--- src/rtl/trng_ctrl.sv ---
// Ring-oscillator TRNG controller: restarts the rings, discards warm-up bytes and packs raw bytes into words.
// Runs a repetition-count health test on every sampled byte and latches a sticky fault until en drops.
module trng_ctrl #(
  parameter int WORD_W    = 32,
  parameter int DISCARD   = 64,
  parameter int RCT_LIMIT = 16
) (
  input  logic              clk,
  input  logic              rst_n,
  input  logic              en,
  input  logic [7:0]        raw_byte,
  input  logic              raw_valid,
  output logic              str_rst_n,
  output logic [WORD_W-1:0] rnd_data,
  output logic              rnd_valid,
  input  logic              rnd_ready,
  output logic              fault
);

  localparam int NB   = WORD_W / 8;
  localparam int BC_W = $clog2(NB) + 1;
  localparam int DC_W = $clog2(DISCARD + 1);

  typedef enum logic [2:0] {IDLE, RING_RST, WARMUP, COLLECT, FAULT} state_t;

  state_t            state;
  logic [1:0]        rst_sync;
  logic [2:0]        rr_cnt;
  logic [DC_W-1:0]   disc_cnt;
  logic [BC_W-1:0]   byte_cnt;
  logic [WORD_W-1:0] shift;
  logic [7:0]        prev_byte;
  logic [7:0]        run_cnt;

  logic              run_ok;
  logic              take;
  logic              same;
  logic [7:0]        run_nxt;
  logic              rct_hit;
  logic              full_byte;
  logic              xfer;
  logic              stall;
  logic [WORD_W-1:0] shift_nxt;

  // Reset assertion is immediate; release reaches the FSM two clocks later.
  always_ff @(posedge clk or negedge rst_n) begin
    if (!rst_n) rst_sync <= 2'b00;
    else        rst_sync <= {rst_sync[0], 1'b1};
  end

  assign run_ok    = rst_sync[1];
  assign take      = raw_valid && (state == WARMUP || state == COLLECT);
  assign same      = (run_cnt != 8'd0) && (raw_byte == prev_byte);
  assign run_nxt   = !same ? 8'd1 : ((run_cnt == 8'hFF) ? 8'hFF : run_cnt + 8'd1);
  assign rct_hit   = take && (run_nxt >= 8'(RCT_LIMIT));
  assign full_byte = (byte_cnt == BC_W'(NB - 1));
  assign xfer      = rnd_valid && rnd_ready;
  // A byte that would complete a word while the previous one is still unread is dropped.
  assign stall     = rnd_valid && !rnd_ready && full_byte;
  assign shift_nxt = {shift[WORD_W-9:0], raw_byte};

  always_ff @(posedge clk or negedge rst_n) begin
    if (!rst_n) begin
      state     <= IDLE;
      str_rst_n <= 1'b0;
      rnd_data  <= '0;
      rnd_valid <= 1'b0;
      fault     <= 1'b0;
      rr_cnt    <= '0;
      disc_cnt  <= '0;
      byte_cnt  <= '0;
      shift     <= '0;
      prev_byte <= '0;
      run_cnt   <= '0;
    end else begin
      unique case (state)
        IDLE: begin
          str_rst_n <= 1'b0;
          rnd_valid <= 1'b0;
          fault     <= 1'b0;
          if (en && run_ok) begin
            state   <= RING_RST;
            rr_cnt  <= '0;
            run_cnt <= '0;
          end
        end
        RING_RST: begin
          if (!en) begin
            state <= IDLE;
          end else if (rr_cnt == 3'd7) begin
            state     <= WARMUP;
            str_rst_n <= 1'b1;
            disc_cnt  <= '0;
          end else begin
            rr_cnt <= rr_cnt + 3'd1;
          end
        end
        WARMUP, COLLECT: begin
          if (!en) begin
            state     <= IDLE;
            str_rst_n <= 1'b0;
            rnd_valid <= 1'b0;
            byte_cnt  <= '0;
            shift     <= '0;
          end else begin
            if (take) begin
              run_cnt   <= run_nxt;
              prev_byte <= raw_byte;
            end
            if (rct_hit) begin
              state     <= FAULT;
              fault     <= 1'b1;
              str_rst_n <= 1'b0;
              rnd_valid <= 1'b0;
              byte_cnt  <= '0;
            end else if (state == WARMUP) begin
              if (take) begin
                if (disc_cnt == DC_W'(DISCARD - 1)) begin
                  state    <= COLLECT;
                  byte_cnt <= '0;
                  shift    <= '0;
                end else begin
                  disc_cnt <= disc_cnt + DC_W'(1);
                end
              end
            end else begin
              if (xfer) rnd_valid <= 1'b0;
              if (take && !stall) begin
                shift <= shift_nxt;
                if (full_byte) begin
                  rnd_data  <= shift_nxt;
                  rnd_valid <= 1'b1;
                  byte_cnt  <= '0;
                end else begin
                  byte_cnt <= byte_cnt + BC_W'(1);
                end
              end
            end
          end
        end
        FAULT: begin
          str_rst_n <= 1'b0;
          rnd_valid <= 1'b0;
          if (!en) begin
            state <= IDLE;
            fault <= 1'b0;
          end
        end
        default: state <= IDLE;
      endcase
    end
  end

endmodule
--- config.mk ---
export PLATFORM = asap7
export DESIGN_NAME = trng_ctrl
export DESIGN_NICKNAME = d
export VERILOG_FILES = /design/src/rtl/trng_ctrl.sv
export SDC_FILE = /design/constraint.sdc
export NUM_CORES = 1
export LEC_CHECK = 0
export BUFFER_PORTS_ARGS = -buffer_cell BUFx2_ASAP7_75t_R
export CORE_MARGIN = 2.5
export CORE_UTILIZATION = 58
export CORNER = BC
export CTS_BUF_LIST = BUFx16f_ASAP7_75t_R
export CTS_CLUSTER_DIAMETER = 15
export DETAILED_ROUTE_END_ITERATION = 10
export GPL_TIMING_DRIVEN = 0
export PLACE_DENSITY_LB_ADDON = 0.15
export SYNTH_ARGS = -nofsm -noshare
export SYNTH_HDL_FRONTEND = slang
export SYNTH_SLANG_ARGS = --single-unit
--- constraint.sdc ---
# times in ps, capacitances in fF
create_clock -name clk -period 455 [get_ports clk]
set_clock_uncertainty 5 [all_clocks]
set_input_delay 45.5 -clock clk [delete_from_list [all_inputs] [get_ports clk]]
set_output_delay 45.5 -clock clk [all_outputs]
set_load 1 [all_outputs]
==> results_dict.tcl, run 1 <==
set metrics [dict create \
    outcome "completed" \
    die_h_um 15.8 \
    syn_inst 440 \
    die_w_um 15.8 \
    most-common-layout-cells "TIEHIx1, DFFASRHQNx1, INVx1" \
    syn_avg_cell_area_um2 0.155 \
    wl_m3_um 656 \
    ant_nets 0 \
    tightest_slew_ps 118 \
    ff2ff_setup_slack_ps 193 \
    cts_buffers 9 \
    first_global_vias 4046 \
    drv_slew 0 \
    m4WireLength_um 110 \
    cp.arrival_ps 279 \
    clock_sinks 93 \
    hold_viol_final 0 \
    ios 48 \
    cts_setup_buffers 0 \
    wirelength_mm 1.26 \
    max_freq_mhz 3820 \
    grt_max_degree 94 \
    path_max_fanout 10 \
    fin_crit_sh_pct 57.5 \
    slew_headroom_pct 63.1 \
    clockBufferDepth 2 \
    cp-endpoint "shift[22]" \
    hold_slack_ps 16.6 \
    fillers 595 \
    r2r_start "disc_cnt[1]" \
    setup_violations 0 \
    hold_buffers 0 \
    reg2reg_to "shift[22]" \
    min_period_ps 262 \
    grt_overflow 0 \
    synth_seq_cells 93 \
    final_nets 605 \
    cts_tree "built" \
    grt_pass1_wl_mm 2.04 \
    final_common_cell "TIEHIx1" \
    tns_ps 0 \
    crit_required_ps 472 \
    ys_types 35 \
    ys_seq_area_share_pct 51.6 \
    m2Wirelength_um 440 \
    power_density_mw_per_mm2 15300 \
    hp-class "input pin to async pin" \
    rsz0062_at_grt "no" \
    rows 39 \
    synth-warning-count 1 \
    firstDrtPassIters 4 \
    dr_total_vias 4538 \
    critical_path.startpoint "disc_cnt[1]" \
    diodes 0 \
    max-cap-violations 0 \
    syn_area_um2 68.3 \
    drive_gt1_share_pct 29.5 \
    initial_core_util_pct 60.0 \
    end_kind "flop" \
    gp_congestion 0.541 \
    drc 0 \
    startpoint_type "flop" \
    p_leak_uw 0.0423 \
    grtUsageTotal_pct 6.11 \
    core_area_um2 114 \
    worstRegToRegCells 7 \
    ctsHtreeMaxLevel 3 \
    fin_area_um2 82.2 \
    routedWlPerCell_um 1.87 \
    detailed_place.area_um2 78.0 \
    post_cts_resized 0 \
    viasPerCell 6.72 \
    io_buffers 46 \
    clock_latency_ps 38 \
    dpl.hpwl_um 929 \
    critPathKind "flop to flop" \
    area_growth_pct 20.4 \
    ctsRootBufferMaster "BUFx16f" \
    clk_pin_slew_worst_paths_ps 10 \
    drtIter0Drc 128 \
    peakVddDrop_mv 7.22 \
    dieArea_um2 251 \
]
==> cell families (layout without fill, tap and decap cells) <==
kind of cell	after synthesis	count (layout)	synth area share, %
DFF	93	93	51.6
other	1	94	0.0641
AOI/OAI and AO/OA	131	131	22.5
xor gates and xnor gates	11	11	2.58
buffers and inverters	86	150	7.39
and+or+nand+nor	118	118	15.9
==> through the flow <==
stage | cells | setup slack [ps] | utilization, % | power [µW]
floorplan | 533 | 213 | - | 858
global route | 675 | 188 | 72.3 | 1300
CTS | 673 | 195 | 71.7 | 1260
finish | 675 | 193 | 72.3 | 1260
global placement | 657 | 197 | 68.6 | 937
detailed placement | 657 | 196 | 68.6 | 946
==> state kept, by name, summed over array words and instances, names as in the netlist, 2 cells and up <==
register	count
disc_cnt	7
prev_byte	8
run_cnt	8
rst_sync	2
rr_cnt	3
byte_cnt	3
state	3
shift	24
rnd_data	32
==> worst min path at each step <==
stage               cells after the start      endpoint
global placement                        1   rst_sync[1]
detailed placement                      1   rst_sync[1]
global route                            3      shift[7]
CTS                                     3      shift[7]
finish                                  1  rnd_data[24]
floorplan                               0   byte_cnt[0]
==> routing by layer <==
metal	global-route usage, %	vias up	share of wire (%)
M1	-	1687	-
M2	13.3	2568	35
M3	12.6	247	52
M4	1.74	36	8.7
M5	2.15	0	4.3
M6	0	0	0
M7	0	-	0
==> critical path, cell delays in order (launching register included) <==
cell and delay, ps:
DFFASRHQNx1 55, OR5x2 49, OA31x2 25, OA33x2 35, OR3x1 25, BUFx6f 18, BUFx12f 16, OAI22x1 12
==> report_power, final <==
part           total (µW)  internal, µW  switching, µW  leakage [µW]
Sequential            465           384           80.9        0.0104
Clock                 315           187            129       0.00327
Combinational         479           233            246        0.0286
==> final cells by class <==
type	instances	area [µm²]	share of cell area, %
clock buffers	9	2.89	3.51
flip-flops and latches	93	35.3	42.9
inverters	63	2.77	3.37
well taps	78	2.27	2.77
tie cells	94	4.11	5.00
multi-input cells	260	27.9	34.0
clock inverters	7	0.714	0.869
repair buffers	48	3.99	4.86
plain buffers	23	2.27	2.77
==> Yosys cell counts, drive strengths merged <==
cell	instances	share of area [%]
XOR2	9	2.1
DFFASRHQN	93	52
OA21	23	3.4
AO21	24	3.1
AOI22	2	0.43
AOI21	34	5.8
OAI21	12	2.0
AND4	9	1.3
AND5	1	0.17
NOR2	17	2.3
OR4	8	1.2
AND3	10	1.3
OR5	3	0.53
OA33	1	0.21
XNOR2	2	0.47
AND2	33	4.3
OAI22	29	6.2
OA31	1	0.32
OA211	3	0.51
BUF	23	3.3
AO32	1	0.17
INV	63	4.1
AO222	1	0.26
OR3	11	1.4
TIEHI	1	0.064
OR2	12	1.5
NAND2	14	1.8
Power figures use the tool's default switching activity.
==> inputs of run 2 (changes only) <==
- clock period: 455 -> 245 ps (I/O delays scaled with it)
==> results_dict.tcl, run 2 (synthesized netlist as in run 1, its figures left out) <==
set metrics [dict create \
    area_growth_pct 24.1 \
    clock_sinks 93 \
    critPathKind "flop to flop" \
    drtIter0Drc 107 \
    gp_congestion 0.541 \
    hp-class "input pin to flop" \
    hold_depth 3 \
    worstHoldEndpoint "shift[2]" \
    drive_gt1_share_pct 32.9 \
    power_density_mw_per_mm2 28400 \
    fin_crit_sh_pct 100 \
    ctsRootBufferMaster "BUFx16f" \
    fillers 576 \
    most-common-layout-cells "TIEHIx1, DFFASRHQNx1, BUFx2" \
    grtUsageTotal_pct 6.23 \
    routedWlPerCell_um 1.85 \
    ctsHtreeMaxLevel 3 \
    m2Wirelength_um 453 \
    max_flop_register "rnd_data" \
    clock_latency_ps 38 \
    post-place-ws_ps -13.0 \
    slew_headroom_pct 63.2 \
    cp_slowest_cell "OR5x2" \
    grt_overflow 0 \
    grt_max_degree 94 \
    violations "setup timing" \
    crit_cells 8 \
    largest_reg_flops 32 \
    dieArea_um2 251 \
    drv_slew 0 \
    core_area_um2 114 \
    wl_m3_um 675 \
    r2r_start "state[1]" \
    top_regs "rnd_data: 32 flops, shift: 24 flops" \
    ff2ff_setup_slack_ps -1 \
    tns_ps -3.98 \
    hold_viol_final 0 \
    cts_tree "built" \
    wirelength_mm 1.30 \
    max_freq_mhz 4060 \
    outcome "finished with violations" \
    worstPathCellList "BUFx3 > INVx2 > AND3x1 > AND5x2 > OR5x2 > BUFx3 > AND2x2 > AOI21x1" \
    hp-start "raw_byte[2]" \
    dr_total_vias 4668 \
    ant_nets 0 \
    peakVddDrop_mv 13.2 \
    cp.arrival_ps 263 \
    crit_required_ps 262 \
    cts_buffers 9 \
    diodes 0 \
    crit_buf_inv 3 \
    startpoint_type "flop" \
    initial_core_util_pct 60.0 \
    min_period_ps 246 \
    p_leak_uw 0.0451 \
    timing.critical_path.mode_cell "BUFx3" \
    viasPerCell 6.66 \
    die_w_um 15.8 \
    finalNonFillerCells 701 \
    dp_cells 657 \
    rsz0062_at_grt "yes" \
    path_max_fanout 10 \
    worstRegToRegCells 8 \
    cpLargestDelayFamily "simple AND/OR/NAND/NOR gates" \
    rows 39 \
    final_common_cell "TIEHIx1" \
    reg2reg_to "rnd_data[15]" \
    max-cap-violations 0 \
    ios 48 \
    m4WireLength_um 120 \
    grt_pass1_wl_mm 2.08 \
    hold_slack_ps 0.221 \
    setup_ws_ps -1.17 \
    first_global_vias 4119 \
    tightest_slew_ps 118 \
    clk_pin_slew_worst_paths_ps 11 \
    io_buffers 46 \
    end_kind "flop" \
    power_uw 2410 \
    firstDrtPassIters 4 \
    drc 0 \
    setup_violations 6 \
    die_h_um 15.8 \
    final_nets 631 \
    clockBufferDepth 2 \
    dpl.hpwl_um 929 \
    critical_path.max_stage_delay_ps 47 \
]
run 2: where the power goes:
group	switching (µW)	total [µW]	internal, µW
Clock	239	586	347
Combinational	478	962	484
Sequential	147	860	713
run 2: per-layer routing:
layer / global-route usage [%] / part of all wire (%) / vias to the layer above
M4: 1.74 / 9.3 / 40
M5: 2.12 / 3.6 / 0
M1: - / - / 1739
M7: 0 / 0 / -
M3: 12.9 / 52 / 272
M2: 13.5 / 35 / 2617
M6: 0 / 0 / 0
run 2: metrics by stage:
step | utilization, % | cell area (µm²)
6_report | 74.5 | 84.8
5_1_grt | 74.5 | 84.8
4_1_cts | 72.7 | 82.7
3_5_place_dp | 68.6 | 78.0
3_3_place_gp | 68.6 | 78.0
2_1_floorplan | - | 72.3
run 2: worst max-delay path by stage:
stage / from / end / slack, ps
finish: state[1] / rnd_data[15] / -1
global route: state[1] / rnd_data[25] / -3
CTS: run_cnt[0] / shift[22] / 0.1
detailed placement: state[1] / rnd_data[7] / -13
global placement: state[1] / rnd_data[22] / -9
floorplan: disc_cnt[1] / shift[10] / 3
run 2: area by class of cell:
type,count,area [µm²],share of cell area [%]
sequential,93,35.3,41.6
timing repair buffer,74,6.17,7.28
buffer,23,2.43,2.87
clock buffer,9,2.89,3.41
inverter,63,2.78,3.29
tap,78,2.27,2.68
clock inverter,7,0.714,0.843
multi-input combinational,260,28.1,33.2
tie,94,4.11,4.85
run 2: repair_timing:
action / in CTS / in global routing
resized for setup: 6 / 5
pin swaps: 4 / 2
endpoints found under the setup margin: 56 / 55
hold buffers: 5 / 1
gates cloned: 1 / 0
endpoints found under the hold margin: 7 / 1
setup buffers: 5 / 14
run 2: worst register-to-register path, stage by stage, from the launching register on:
cell and delay [ps]:
DFFASRHQNx1 39, BUFx3 21, INVx2 15, AND3x1 22
AND5x2 26, OR5x2 47, BUFx3 27, AND2x2 20
AOI21x1 9
==> inputs of run 3 (changes only) <==
- CORE_UTILIZATION: 58 -> 32
==> results_dict.tcl, run 3 (synthesized netlist as in run 1, its figures left out) <==
set metrics [dict create \
    cp_slowest_cell "DFFASRHQNx1" \
    cts_tree "built" \
    dr_total_vias 4595 \
    r2r_start "disc_cnt[0]" \
    gp_congestion 0.511 \
    critical_path.startpoint "disc_cnt[0]" \
    core_area_um2 208 \
    max_flop_register "rnd_data" \
    ant_nets 0 \
    cts_buffers 9 \
    path_max_fanout 10 \
    end_kind "flop" \
    most-common-layout-cells "TIEHIx1, DFFASRHQNx1, BUFx2" \
    reg2reg_to "shift[12]" \
    critical_path.max_stage_delay_ps 42 \
    wl_m3_um 720 \
    final_common_cell "TIEHIx1" \
    m4WireLength_um 91 \
    cp-endpoint "shift[12]" \
    routedWlPerCell_um 1.97 \
    hp-class "input pin to async pin" \
    ctsHtreeMaxLevel 3 \
    max_freq_mhz 4160 \
    clockBufferDepth 2 \
    startpoint_type "flop" \
    rsz0062_at_grt "yes" \
    grt_overflow 0 \
    drv_slew 0 \
    fin_crit_sh_pct 98.2 \
    ff2ff_setup_slack_ps 4 \
    clock_sinks 93 \
    setup_violations 0 \
    clk_pin_slew_worst_paths_ps 11 \
    hold_viol_final 0 \
    drive_gt1_share_pct 33.1 \
    die_h_um 19.6 \
    p_leak_uw 0.0458 \
    max-cap-violations 0 \
    dp_cells 687 \
    peakVddDrop_mv 5.91 \
    io_buffers 46 \
    dieArea_um2 384 \
    outcome "completed" \
    top_regs "rnd_data: 32 flops, shift: 24 flops" \
    largest_reg_flops 32 \
    drtIter0Drc 77 \
    cp.arrival_ps 258 \
    m2Wirelength_um 582 \
    tightest_slew_ps 61.8 \
    grt_max_degree 42 \
    slew_headroom_pct 80.7 \
    area_growth_pct 26.6 \
    min_period_ps 241 \
    finalNonFillerCells 729 \
    grt_pass1_wl_mm 2.24 \
    crit_required_ps 263 \
    wirelength_mm 1.44 \
    post-route-util_pct 41.6 \
    ctsRootBufferMaster "BUFx16f" \
    worstRegToRegCells 8 \
    drc 0 \
    firstDrtPassIters 4 \
    power_uw 2430 \
    post-place-ws_ps -14.6 \
    clock_latency_ps 39 \
    hold_slack_ps 9.85 \
    worstPathCellList "BUFx6f > OR5x2 > OA31x2 > OA33x2 > OR3x1 > BUFx6f > BUFx12f > OAI22x1" \
    setup_ws_ps 4.47 \
    critPathKind "flop to flop" \
    power_density_mw_per_mm2 28100 \
    final_nets 631 \
    rows 53 \
    viasPerCell 6.30 \
    timing.critical_path.mode_cell "BUFx6f" \
    initial_core_util_pct 32.8 \
    dpl.hpwl_mm 1.04 \
    grtUsageTotal_pct 4.44 \
    diodes 0 \
    first_global_vias 4257 \
    die_w_um 19.6 \
    ios 48 \
]
run 3: cell type report:
cell class | instances | area (µm²)
clock inverter | 7 | 1.36
clock buffer | 9 | 2.89
inverter | 63 | 2.78
sequential | 93 | 35.3
timing repair buffer | 73 | 6.11
tie | 94 | 4.11
multi-input combinational | 261 | 28.3
fill | 1029 | 121
buffer | 23 | 2.58
tap | 106 | 3.09
run 3: worst min path at each step:
stage	slack [ps]	end	depth (start not counted)
after floorplan	3	byte_cnt[0]	0
after global placement	26	rst_sync[1]	1
after detailed placement	26	rst_sync[1]	1
after CTS	8	shift[7]	4
after global routing	9	shift[7]	4
final	10	rnd_data[22]	3
run 3: per-stage QoR:
| step | cell area, µm² | setup TNS [ps] |
|---|---|---|
| detailed placement | 79.4 | -569 |
| floorplan | 72.3 | 0 |
| global placement | 78.8 | -499 |
| global route | 86.4 | -8.64 |
| CTS | 85.1 | -1.98 |
| finish | 86.4 | 0 |
run 3: where the power goes:
part,internal (µW),switching (µW)
logic,472,474
registers,712,145
clock network,358,272
run 3: critical path: cells and delay by family, from the launching register on:
family          cells  cell delay (ps)
compound gates      3               60
flops               1               42
buf+inv             3               51
simple gates        2               62
run 3: layer usage:
metal / GRT usage [%] / vias to the layer above / part of all wire [%]
M4: 1.31 / 39 / 6.3
M2: 9.93 / 2665 / 40
M7: 0 / - / 0
M3: 8.98 / 148 / 50
M6: 0 / 0 / 0
M1: - / 1743 / -
M5: 1.32 / 0 / 3.0
run 3: repair_timing:
item / in CTS / in global routing
hold endpoints to repair: 30 / 0
setup buffers: 6 / 5
resized for setup: 6 / 15
cloned: 0 / 4
hold buffers: 11 / 0
pin swaps: 4 / 1
endpoints found under the setup margin: 61 / 61
